===== src/rtl/dcache_fill_pkg.sv =====
// Shared constants, FSM state codes and the big-endian word selector for the
// direct-mapped read-only data cache.
package dcache_fill_pkg;

  localparam int BYTE_SIZE       = 8;
  localparam int WORD_SIZE       = 32;
  localparam int BLOCK_SIZE      = 128;
  localparam int WORDS_PER_BLOCK = BLOCK_SIZE / WORD_SIZE;
  localparam int OFF_W           = $clog2(BLOCK_SIZE / BYTE_SIZE);
  localparam int WSEL_W          = $clog2(WORDS_PER_BLOCK);
  localparam int BSEL_W          = $clog2(WORD_SIZE / BYTE_SIZE);

  typedef enum logic [1:0] {
    DC_IDLE = 2'd0,
    DC_FILL = 2'd1,
    DC_RESP = 2'd2
  } dc_state_t;

  // Word 0 sits in the most significant bits of the line.
  function automatic logic [WORD_SIZE-1:0] word_sel(input logic [BLOCK_SIZE-1:0] blk,
                                                    input logic [WSEL_W-1:0]     w);
    logic [BLOCK_SIZE-1:0] sh;
    sh = blk << (int'(w) * WORD_SIZE);
    return sh[BLOCK_SIZE-1 -: WORD_SIZE];
  endfunction

endpackage


===== src/rtl/dcache_fill_if.sv =====
// CPU load port, datamem port, statistics and FSM debug view of dcache_fill.
interface dcache_fill_if;
  import dcache_fill_pkg::*;

  // Handshake: cpu_req is held with a stable cpu_addr until cpu_ready pulses
  // for one cycle with cpu_data valid; a request still high after that is new.
  logic                  cpu_req;
  logic [WORD_SIZE-1:0]  cpu_addr;
  logic                  cpu_ready;
  logic [WORD_SIZE-1:0]  cpu_data;
  logic                  flush;
  logic                  busy;
  logic [BYTE_SIZE-1:0]  mem_addr;
  logic [BLOCK_SIZE-1:0] mem_block;
  logic [15:0]           hit_cnt;
  logic [15:0]           miss_cnt;
  dc_state_t             dbg_state;

  modport slave (
    input  cpu_req, cpu_addr, flush, mem_block,
    output cpu_ready, cpu_data, busy, mem_addr, hit_cnt, miss_cnt, dbg_state
  );

  modport master (
    output cpu_req, cpu_addr, flush, mem_block,
    input  cpu_ready, cpu_data, busy, mem_addr, hit_cnt, miss_cnt, dbg_state
  );

endinterface


===== src/rtl/dcache_line_array.sv =====
// Valid/tag/data storage: combinational read by index, synchronous write,
// clear-all of valid bits. Only the valid bits are reset.
module dcache_line_array
  import dcache_fill_pkg::*;
#(
  parameter int LINES = 16,
  parameter int TAG_W = 24,
  parameter int IDX_W = $clog2(LINES)
) (
  input  logic                  clk,
  input  logic                  rst,
  input  logic                  i_clr_all,
  input  logic [IDX_W-1:0]      i_rd_idx,
  output logic                  o_rd_valid,
  output logic [TAG_W-1:0]      o_rd_tag,
  output logic [BLOCK_SIZE-1:0] o_rd_data,
  input  logic                  i_wr_en,
  input  logic [IDX_W-1:0]      i_wr_idx,
  input  logic [TAG_W-1:0]      i_wr_tag,
  input  logic [BLOCK_SIZE-1:0] i_wr_data
);

  logic [LINES-1:0]      r_valid;
  logic [TAG_W-1:0]      r_tag  [LINES];
  logic [BLOCK_SIZE-1:0] r_data [LINES];

  always_ff @(posedge clk or posedge rst) begin
    if (rst) begin
      r_valid <= '0;
    end else if (i_clr_all) begin
      r_valid <= '0;
    end else if (i_wr_en) begin
      r_valid[i_wr_idx] <= 1'b1;
    end
  end

  always_ff @(posedge clk) begin
    if (i_wr_en) begin
      r_tag[i_wr_idx]  <= i_wr_tag;
      r_data[i_wr_idx] <= i_wr_data;
    end
  end

  assign o_rd_valid = r_valid[i_rd_idx];
  assign o_rd_tag   = r_tag[i_rd_idx];
  assign o_rd_data  = r_data[i_rd_idx];

endmodule


===== src/rtl/dcache_fill.sv =====
// Direct-mapped read-only data cache between the CPU load port and datamem.
// Optional hit/miss counters are built when DCACHE_STATS_EN is defined.
module dcache_fill
  import dcache_fill_pkg::*;
#(
  parameter int LINES   = 16,
  parameter int MEM_LAT = 2
) (
  input  logic         clk,
  input  logic         rst,
  dcache_fill_if.slave s_bus
);

  localparam int IDX_W = $clog2(LINES);
  localparam int TAG_W = WORD_SIZE - OFF_W - IDX_W;
  localparam int CNT_W = (MEM_LAT > 1) ? $clog2(MEM_LAT) : 1;

  dc_state_t             r_state, w_state_nxt;
  logic [CNT_W-1:0]      r_cnt;
  logic                  r_ready;
  logic [WORD_SIZE-1:0]  r_data;
  logic [BYTE_SIZE-1:0]  r_mem_addr;

  logic [IDX_W-1:0]      w_idx;
  logic [TAG_W-1:0]      w_tag;
  logic [WSEL_W-1:0]     w_wsel;
  logic                  w_rd_valid;
  logic [TAG_W-1:0]      w_rd_tag;
  logic [BLOCK_SIZE-1:0] w_rd_data;
  logic                  w_hit;
  logic                  w_flush_all, w_hit_resp, w_fill_start, w_fill_done, w_fill_resp;
  logic                  w_unused;

  assign w_idx    = s_bus.cpu_addr[OFF_W +: IDX_W];
  assign w_tag    = s_bus.cpu_addr[WORD_SIZE-1 -: TAG_W];
  assign w_wsel   = s_bus.cpu_addr[BSEL_W +: WSEL_W];
  assign w_hit    = w_rd_valid && (w_rd_tag == w_tag);
  assign w_unused = ^s_bus.cpu_addr[BSEL_W-1:0];

  dcache_line_array #(.LINES(LINES), .TAG_W(TAG_W)) u_lines (
    .clk        (clk),
    .rst        (rst),
    .i_clr_all  (w_flush_all),
    .i_rd_idx   (w_idx),
    .o_rd_valid (w_rd_valid),
    .o_rd_tag   (w_rd_tag),
    .o_rd_data  (w_rd_data),
    .i_wr_en    (w_fill_done),
    .i_wr_idx   (w_idx),
    .i_wr_tag   (w_tag),
    .i_wr_data  (s_bus.mem_block)
  );

  always_ff @(posedge clk or posedge rst) begin
    if (rst) r_state <= DC_IDLE;
    else     r_state <= w_state_nxt;
  end

  always_comb begin
    w_state_nxt  = r_state;
    w_flush_all  = 1'b0;
    w_hit_resp   = 1'b0;
    w_fill_start = 1'b0;
    w_fill_done  = 1'b0;
    w_fill_resp  = 1'b0;
    case (r_state)
      DC_IDLE: begin
        // flush wins; a simultaneous request is picked up next cycle
        if (s_bus.flush) begin
          w_flush_all = 1'b1;
        end else if (s_bus.cpu_req) begin
          if (w_hit) begin
            w_hit_resp = 1'b1;
          end else begin
            w_fill_start = 1'b1;
            w_state_nxt  = DC_FILL;
          end
        end
      end
      DC_FILL: begin
        if (r_cnt == CNT_W'(MEM_LAT - 1)) begin
          w_fill_done = 1'b1;
          w_state_nxt = DC_RESP;
        end
      end
      DC_RESP: begin
        w_fill_resp = 1'b1;
        w_state_nxt = DC_IDLE;
      end
      default: w_state_nxt = DC_IDLE;
    endcase
  end

  always_ff @(posedge clk or posedge rst) begin
    if (rst) begin
      r_ready    <= 1'b0;
      r_data     <= '0;
      r_mem_addr <= '0;
      r_cnt      <= '0;
    end else begin
      r_ready <= w_hit_resp | w_fill_resp;
      if (w_hit_resp || w_fill_resp) r_data <= word_sel(w_rd_data, w_wsel);
      if (w_fill_start) begin
        r_mem_addr <= {s_bus.cpu_addr[BYTE_SIZE-1:OFF_W], {OFF_W{1'b0}}};
        r_cnt      <= '0;
      end else if (r_state == DC_FILL) begin
        r_cnt <= r_cnt + 1'b1;
      end
    end
  end

`ifdef DCACHE_STATS_EN
  logic [15:0] r_hit_cnt, r_miss_cnt;

  always_ff @(posedge clk or posedge rst) begin
    if (rst) begin
      r_hit_cnt  <= '0;
      r_miss_cnt <= '0;
    end else begin
      if (w_hit_resp && r_hit_cnt != 16'hFFFF)    r_hit_cnt  <= r_hit_cnt + 16'd1;
      if (w_fill_start && r_miss_cnt != 16'hFFFF) r_miss_cnt <= r_miss_cnt + 16'd1;
    end
  end

  assign s_bus.hit_cnt  = r_hit_cnt;
  assign s_bus.miss_cnt = r_miss_cnt;
`else
  assign s_bus.hit_cnt  = 16'd0;
  assign s_bus.miss_cnt = 16'd0;
`endif

  assign s_bus.cpu_ready = r_ready;
  assign s_bus.cpu_data  = r_data;
  assign s_bus.mem_addr  = r_mem_addr;
  assign s_bus.busy      = (r_state != DC_IDLE);
  assign s_bus.dbg_state = r_state;

endmodule


===== src/flat_wrapper.sv =====
// flat-port wrapper written by rule: the top's interface ports become plain ports
module dcache_fill_flat import dcache_fill_pkg::*;
#(
  parameter int LINES   = 16,
  parameter int MEM_LAT = 2
)
  (clk, rst, s_bus_cpu_req, s_bus_cpu_addr, s_bus_flush, s_bus_mem_block, s_bus_cpu_ready, s_bus_cpu_data, s_bus_busy, s_bus_mem_addr, s_bus_hit_cnt, s_bus_miss_cnt, s_bus_dbg_state);
  dcache_fill_if s_bus_i ();
  input  logic clk;
  input  logic rst;
  input wire logic [$bits(s_bus_i.cpu_req)-1:0] s_bus_cpu_req;
  input wire logic [$bits(s_bus_i.cpu_addr)-1:0] s_bus_cpu_addr;
  input wire logic [$bits(s_bus_i.flush)-1:0] s_bus_flush;
  input wire logic [$bits(s_bus_i.mem_block)-1:0] s_bus_mem_block;
  output wire logic [$bits(s_bus_i.cpu_ready)-1:0] s_bus_cpu_ready;
  output wire logic [$bits(s_bus_i.cpu_data)-1:0] s_bus_cpu_data;
  output wire logic [$bits(s_bus_i.busy)-1:0] s_bus_busy;
  output wire logic [$bits(s_bus_i.mem_addr)-1:0] s_bus_mem_addr;
  output wire logic [$bits(s_bus_i.hit_cnt)-1:0] s_bus_hit_cnt;
  output wire logic [$bits(s_bus_i.miss_cnt)-1:0] s_bus_miss_cnt;
  output wire logic [$bits(s_bus_i.dbg_state)-1:0] s_bus_dbg_state;
  assign s_bus_i.cpu_req = s_bus_cpu_req;
  assign s_bus_i.cpu_addr = s_bus_cpu_addr;
  assign s_bus_i.flush = s_bus_flush;
  assign s_bus_i.mem_block = s_bus_mem_block;
  assign s_bus_cpu_ready = s_bus_i.cpu_ready;
  assign s_bus_cpu_data = s_bus_i.cpu_data;
  assign s_bus_busy = s_bus_i.busy;
  assign s_bus_mem_addr = s_bus_i.mem_addr;
  assign s_bus_hit_cnt = s_bus_i.hit_cnt;
  assign s_bus_miss_cnt = s_bus_i.miss_cnt;
  assign s_bus_dbg_state = s_bus_i.dbg_state;
  dcache_fill #(.LINES(LINES), .MEM_LAT(MEM_LAT)) u_core (.clk(clk), .rst(rst), .s_bus(s_bus_i));
endmodule

===== config.mk =====
export PLATFORM = ihp-sg13g2
export DESIGN_NAME = dcache_fill_flat
export DESIGN_NICKNAME = d
export VERILOG_FILES = /design/src/rtl/dcache_fill_pkg.sv /design/src/rtl/dcache_fill_if.sv /design/src/rtl/dcache_line_array.sv /design/src/rtl/dcache_fill.sv /design/src/flat_wrapper.sv
export SDC_FILE = /design/constraint.sdc
export NUM_CORES = 2
export LEC_CHECK = 0
export ABC_AREA = 1
export BUFFER_PORTS_ARGS = -buffer_cell sg13g2_buf_2
export CAP_MARGIN = 20
export CORE_MARGIN = 22
export CORE_UTILIZATION = 35
export CTS_BUF_LIST = sg13g2_buf_8
export DETAILED_ROUTE_END_ITERATION = 8
export SLEW_MARGIN = 10
export SYNTH_ARGS = -nofsm -noshare
export SYNTH_HDL_FRONTEND = slang
export SYNTH_SLANG_ARGS = --single-unit

===== constraint.sdc =====
create_clock -name clk -period 3.8 [get_ports clk]
set_input_delay 0 -clock clk [delete_from_list [all_inputs] [get_ports clk]]
set_output_delay 0 -clock clk [all_outputs]
set_load 0.02 [all_outputs]

==> results.json <==
{
  "status": "finished, final reports clean",
  "cts_htree_levels": 6,
  "routed_wl_um": 506900,
  "avgRoutedWirePerCell_um": 32.35,
  "power_mw": 80.66,
  "area_growth_pct": 15.76,
  "drv_fanout": 0,
  "max-cap-violations": 0,
  "tns_ns": 0,
  "r2r_cells": 10,
  "synthesis.instances": 11811,
  "ys_seq_area_frac": 0.5930,
  "antenna_found_initial": 7,
  "grt_start_max_net_pins": 9,
  "crit_family": "buffers and inverters",
  "ys_ff_latch": 2488,
  "max_stage_delay_ns": 0.92,
  "synth-xor-area-share": 0.0003531,
  "nNetsFinal": 15824,
  "arrival_ns": 3.74,
  "min_period_over_period": 0.8859,
  "path_clk_slew_ns": 0.04,
  "dieArea_mm2": 0.6567,
  "hold_class": "input port to flop",
  "cts.sinks": 2488,
  "grt_pass1_wl_um": 733300,
  "antenna_left": 0,
  "crit_start": "s_bus_cpu_addr[7]",
  "synth_comb_area_leader": "compound AO/OA/AOI/OAI gates",
  "clock.fmax_ghz": 0.2971,
  "clk_latency_ns": 0.52,
  "dr.pass1.iters": 5,
  "synth-compound-area-share": 0.1867,
  "setup_ws_ns": 0.4336,
  "cts_tree": "done",
  "cpMostUsedCell": "buf_1",
  "crit_buf_inv": 9,
  "port_buffers": 201,
  "dp_hpwl_um": 391500,
  "drive_gt1_frac": 0.06771,
  "tapCellCount": 0,
  "p_leak_nw": 22730,
  "syn_avg_cell_area_um2": 17.41,
  "mappedNetlistArea_mm2": 0.2056,
  "whs_ns": 0.1071,
  "critPathKind": "input port to flop",
  "final_util": 0.4068,
  "path_max_fanout": 8,
  "grt_pass1_vias": 94586,
  "cts_resized": 0,
  "worstMarginPinSlew_ns": 1.197,
  "clock_skew_ns": 0.02540,
  "cts_root_buf": "buf_8",
  "critPathRequiredTime_ns": 4.17,
  "coreArea_mm2": 0.5849,
  "cp.depth": 12,
  "yosysTopAreaCell": "dfrbpq_1",
  "hold_viol": 0,
  "slew_headroom": 0.5228,
  "yosys.area.top_type_share": 0.5930,
  "cts_made_buffers": 385,
  "via_per_inst": 5.975,
  "fillers": 35969,
  "startpoint_type": "input port",
  "die_w_um": 810.4,
  "io_pins": 240,
  "drc_errors": 0,
  "hp-start": "s_bus_mem_block[54]",
  "gp_congestion": 0.4923,
  "grt-ovfl-total": 0,
  "rsz0062_at_grt": "false",
  "end_kind": "flop",
  "ys.warnings.count": 1,
  "ctsLongestPathBuffers": 4,
  "fin_crit_ns": 3.366,
  "postCtsSetupRepairBufs": 0,
  "yosys.area_share.simple": 0.1496,
  "maxSlewViolCount": 0,
  "die_y_um": 810.4,
  "drt_iter0_drc": 5234,
  "rows": 202,
  "p_per_area_mw_per_mm2": 338.9,
  "setup_viol": 0,
  "vias": 93633,
  "synthMuxAreaShare": 0,
  "grt_use_total": 0.09530,
  "min_path_cells": 4,
  "peakVddDrop_mv": 20.49,
  "ys_types": 33,
  "cpMaxStageDelayCell": "nand3_1",
  "ys_top_cells_by_area": "dfrbpq_1 (59%), nand2_1 (10%), o21ai_1 (10%), a22oi_1 (6.0%), buf_2 (2.2%)",
  "start_util": 0.3514,
  "pre_cts_ws_ns": 0.4591,
  "reg2reg_from": "u_core.s_bus.dbg_state[1]$_DFFE_PP0P_",
  "path_cells": "dlygate4sd3_1 > buf_2 > dlygate4sd3_1 > inv_2 > nor2_1 > buf_1 > buf_1 > nand3_1 > buf_1 > buf_1 > buf_1 > o21ai_1"
}
## final timing paths
check / end / slack (ns)
min reg2reg: u_core.u_lines.r_data[10][18]$_DFFE_PP_ / 0.29
min: u_core.u_lines.r_data[6][54]$_DFFE_PP_ / 0.11
max reg2reg: u_core.u_lines.r_data[15][125]$_DFFE_PP_ / 0.90
max in group asynchronous: u_core.s_bus.cpu_data[22]$_DFFE_PP0P_ / 2.57
max: u_core.u_lines.r_tag[11][18]$_DFFE_PP_ / 0.43
min in group asynchronous: u_core.s_bus.dbg_state[0]$_DFFE_PP0P_ / 0.40
## stage by stage
step / instances / instance area (um2)
floorplan: 14277 / 223500
global placement: 15092 / 225700
detailed placement: 15092 / 225700
CTS: 15667 / 237900
global route: 15670 / 238000
finish: 15671 / 238000
## worst register-to-register path: cells and delay by family (launching register included)
family	cells	stage delay, ns
flip-flops	1	0.30
AO/OA/AOI/OAI	1	0.13
AND/OR/NAND/NOR	3	1.11
buffers and inverters	6	1.23
## synthesized netlist by cell type (all sizes together)
| cell type | instances |
|---|---|
| dfrbpq | 2488 |
| tielo | 1 |
| nand3 | 278 |
| nor2b | 4 |
| and3 | 1 |
| buf | 1190 |
| xnor2 | 5 |
| inv | 196 |
| nor2 | 447 |
| tiehi | 1 |
| a22oi | 1130 |
| nand3b | 3 |
| nand4 | 35 |
| a21oi | 396 |
| nor3 | 13 |
| o21ai | 2333 |
| nand2 | 3112 |
| nand2b | 31 |
| nor4 | 37 |
| a221oi | 2 |
| or4 | 4 |
| a21o | 104 |
## placed cells by master, fill, tap and decap left out, types with 119 or more instances in the layout
cell type      synthesis  final
a22oi_1             1130   1130
nand3_1              278    278
dlygate4sd3_1          0    181
a21oi_1              394    394
inv_1                183    184
buf_2                507    315
nand2_2              173    173
nor2_1               328    328
buf_8                 32    408
nor2_2               119    119
nand2_1             2939   2939
buf_1                329   1649
o21ai_1             2333   2333
dfrbpq_1            2488   2488
tiehi                  1   2432
## layout make-up
| class | instances | area, um2 | area share |
|---|---|---|---|
| antenna | 1 | 5.443 | 0.00002287 |
| clock buffer | 394 | 9293 | 0.03905 |
| clock inverter | 3 | 19.96 | 0.00008386 |
| inverter | 196 | 1123 | 0.004719 |
| multi-input combinational | 7935 | 69240 | 0.2910 |
| sequential | 2488 | 121900 | 0.5122 |
| tie | 2468 | 17910 | 0.07526 |
| timing repair buffer | 2186 | 18500 | 0.07775 |
## sequential cells by signal, summed over array words and instances (netlist names)
name	cells
u_core.r_cnt	1
u_core.s_bus.cpu_data	32
u_core.s_bus.cpu_ready	1
u_core.s_bus.dbg_state	2
u_core.s_bus.mem_addr	4
u_core.u_lines.r_data	2048
u_core.u_lines.r_tag	384
u_core.u_lines.r_valid	16
## logic make-up (layout without fill, tap and decap cells)
group | Yosys count | in the layout
AOI/OAI and AO/OA | 3965 | 3965
buffers and inverters | 1386 | 2779
other | 2 | 2469
xor gates and xnor gates | 5 | 5
and+or+nand+nor | 3965 | 3965
DFF | 2488 | 2488
## layer usage
metal   routed length (um)  global-route usage
Metal2              241600              0.2096
Metal4               16550            0.001759
Metal3              247900              0.1722
Metal5                 775           0.0003759
## power breakdown
group	switching (mW)	internal, mW	total, mW
sequential	3.92	51.1	55.0
combinational	6.57	4.57	11.1
clock	6.81	7.64	14.5
total	17.3	63.3	80.7
## repair_timing
action,in CTS,in global routing
hold buffers,178,3
endpoints found under the setup margin,0,0
hold endpoints to repair,1727,5
Power figures use the tool's default switching activity.
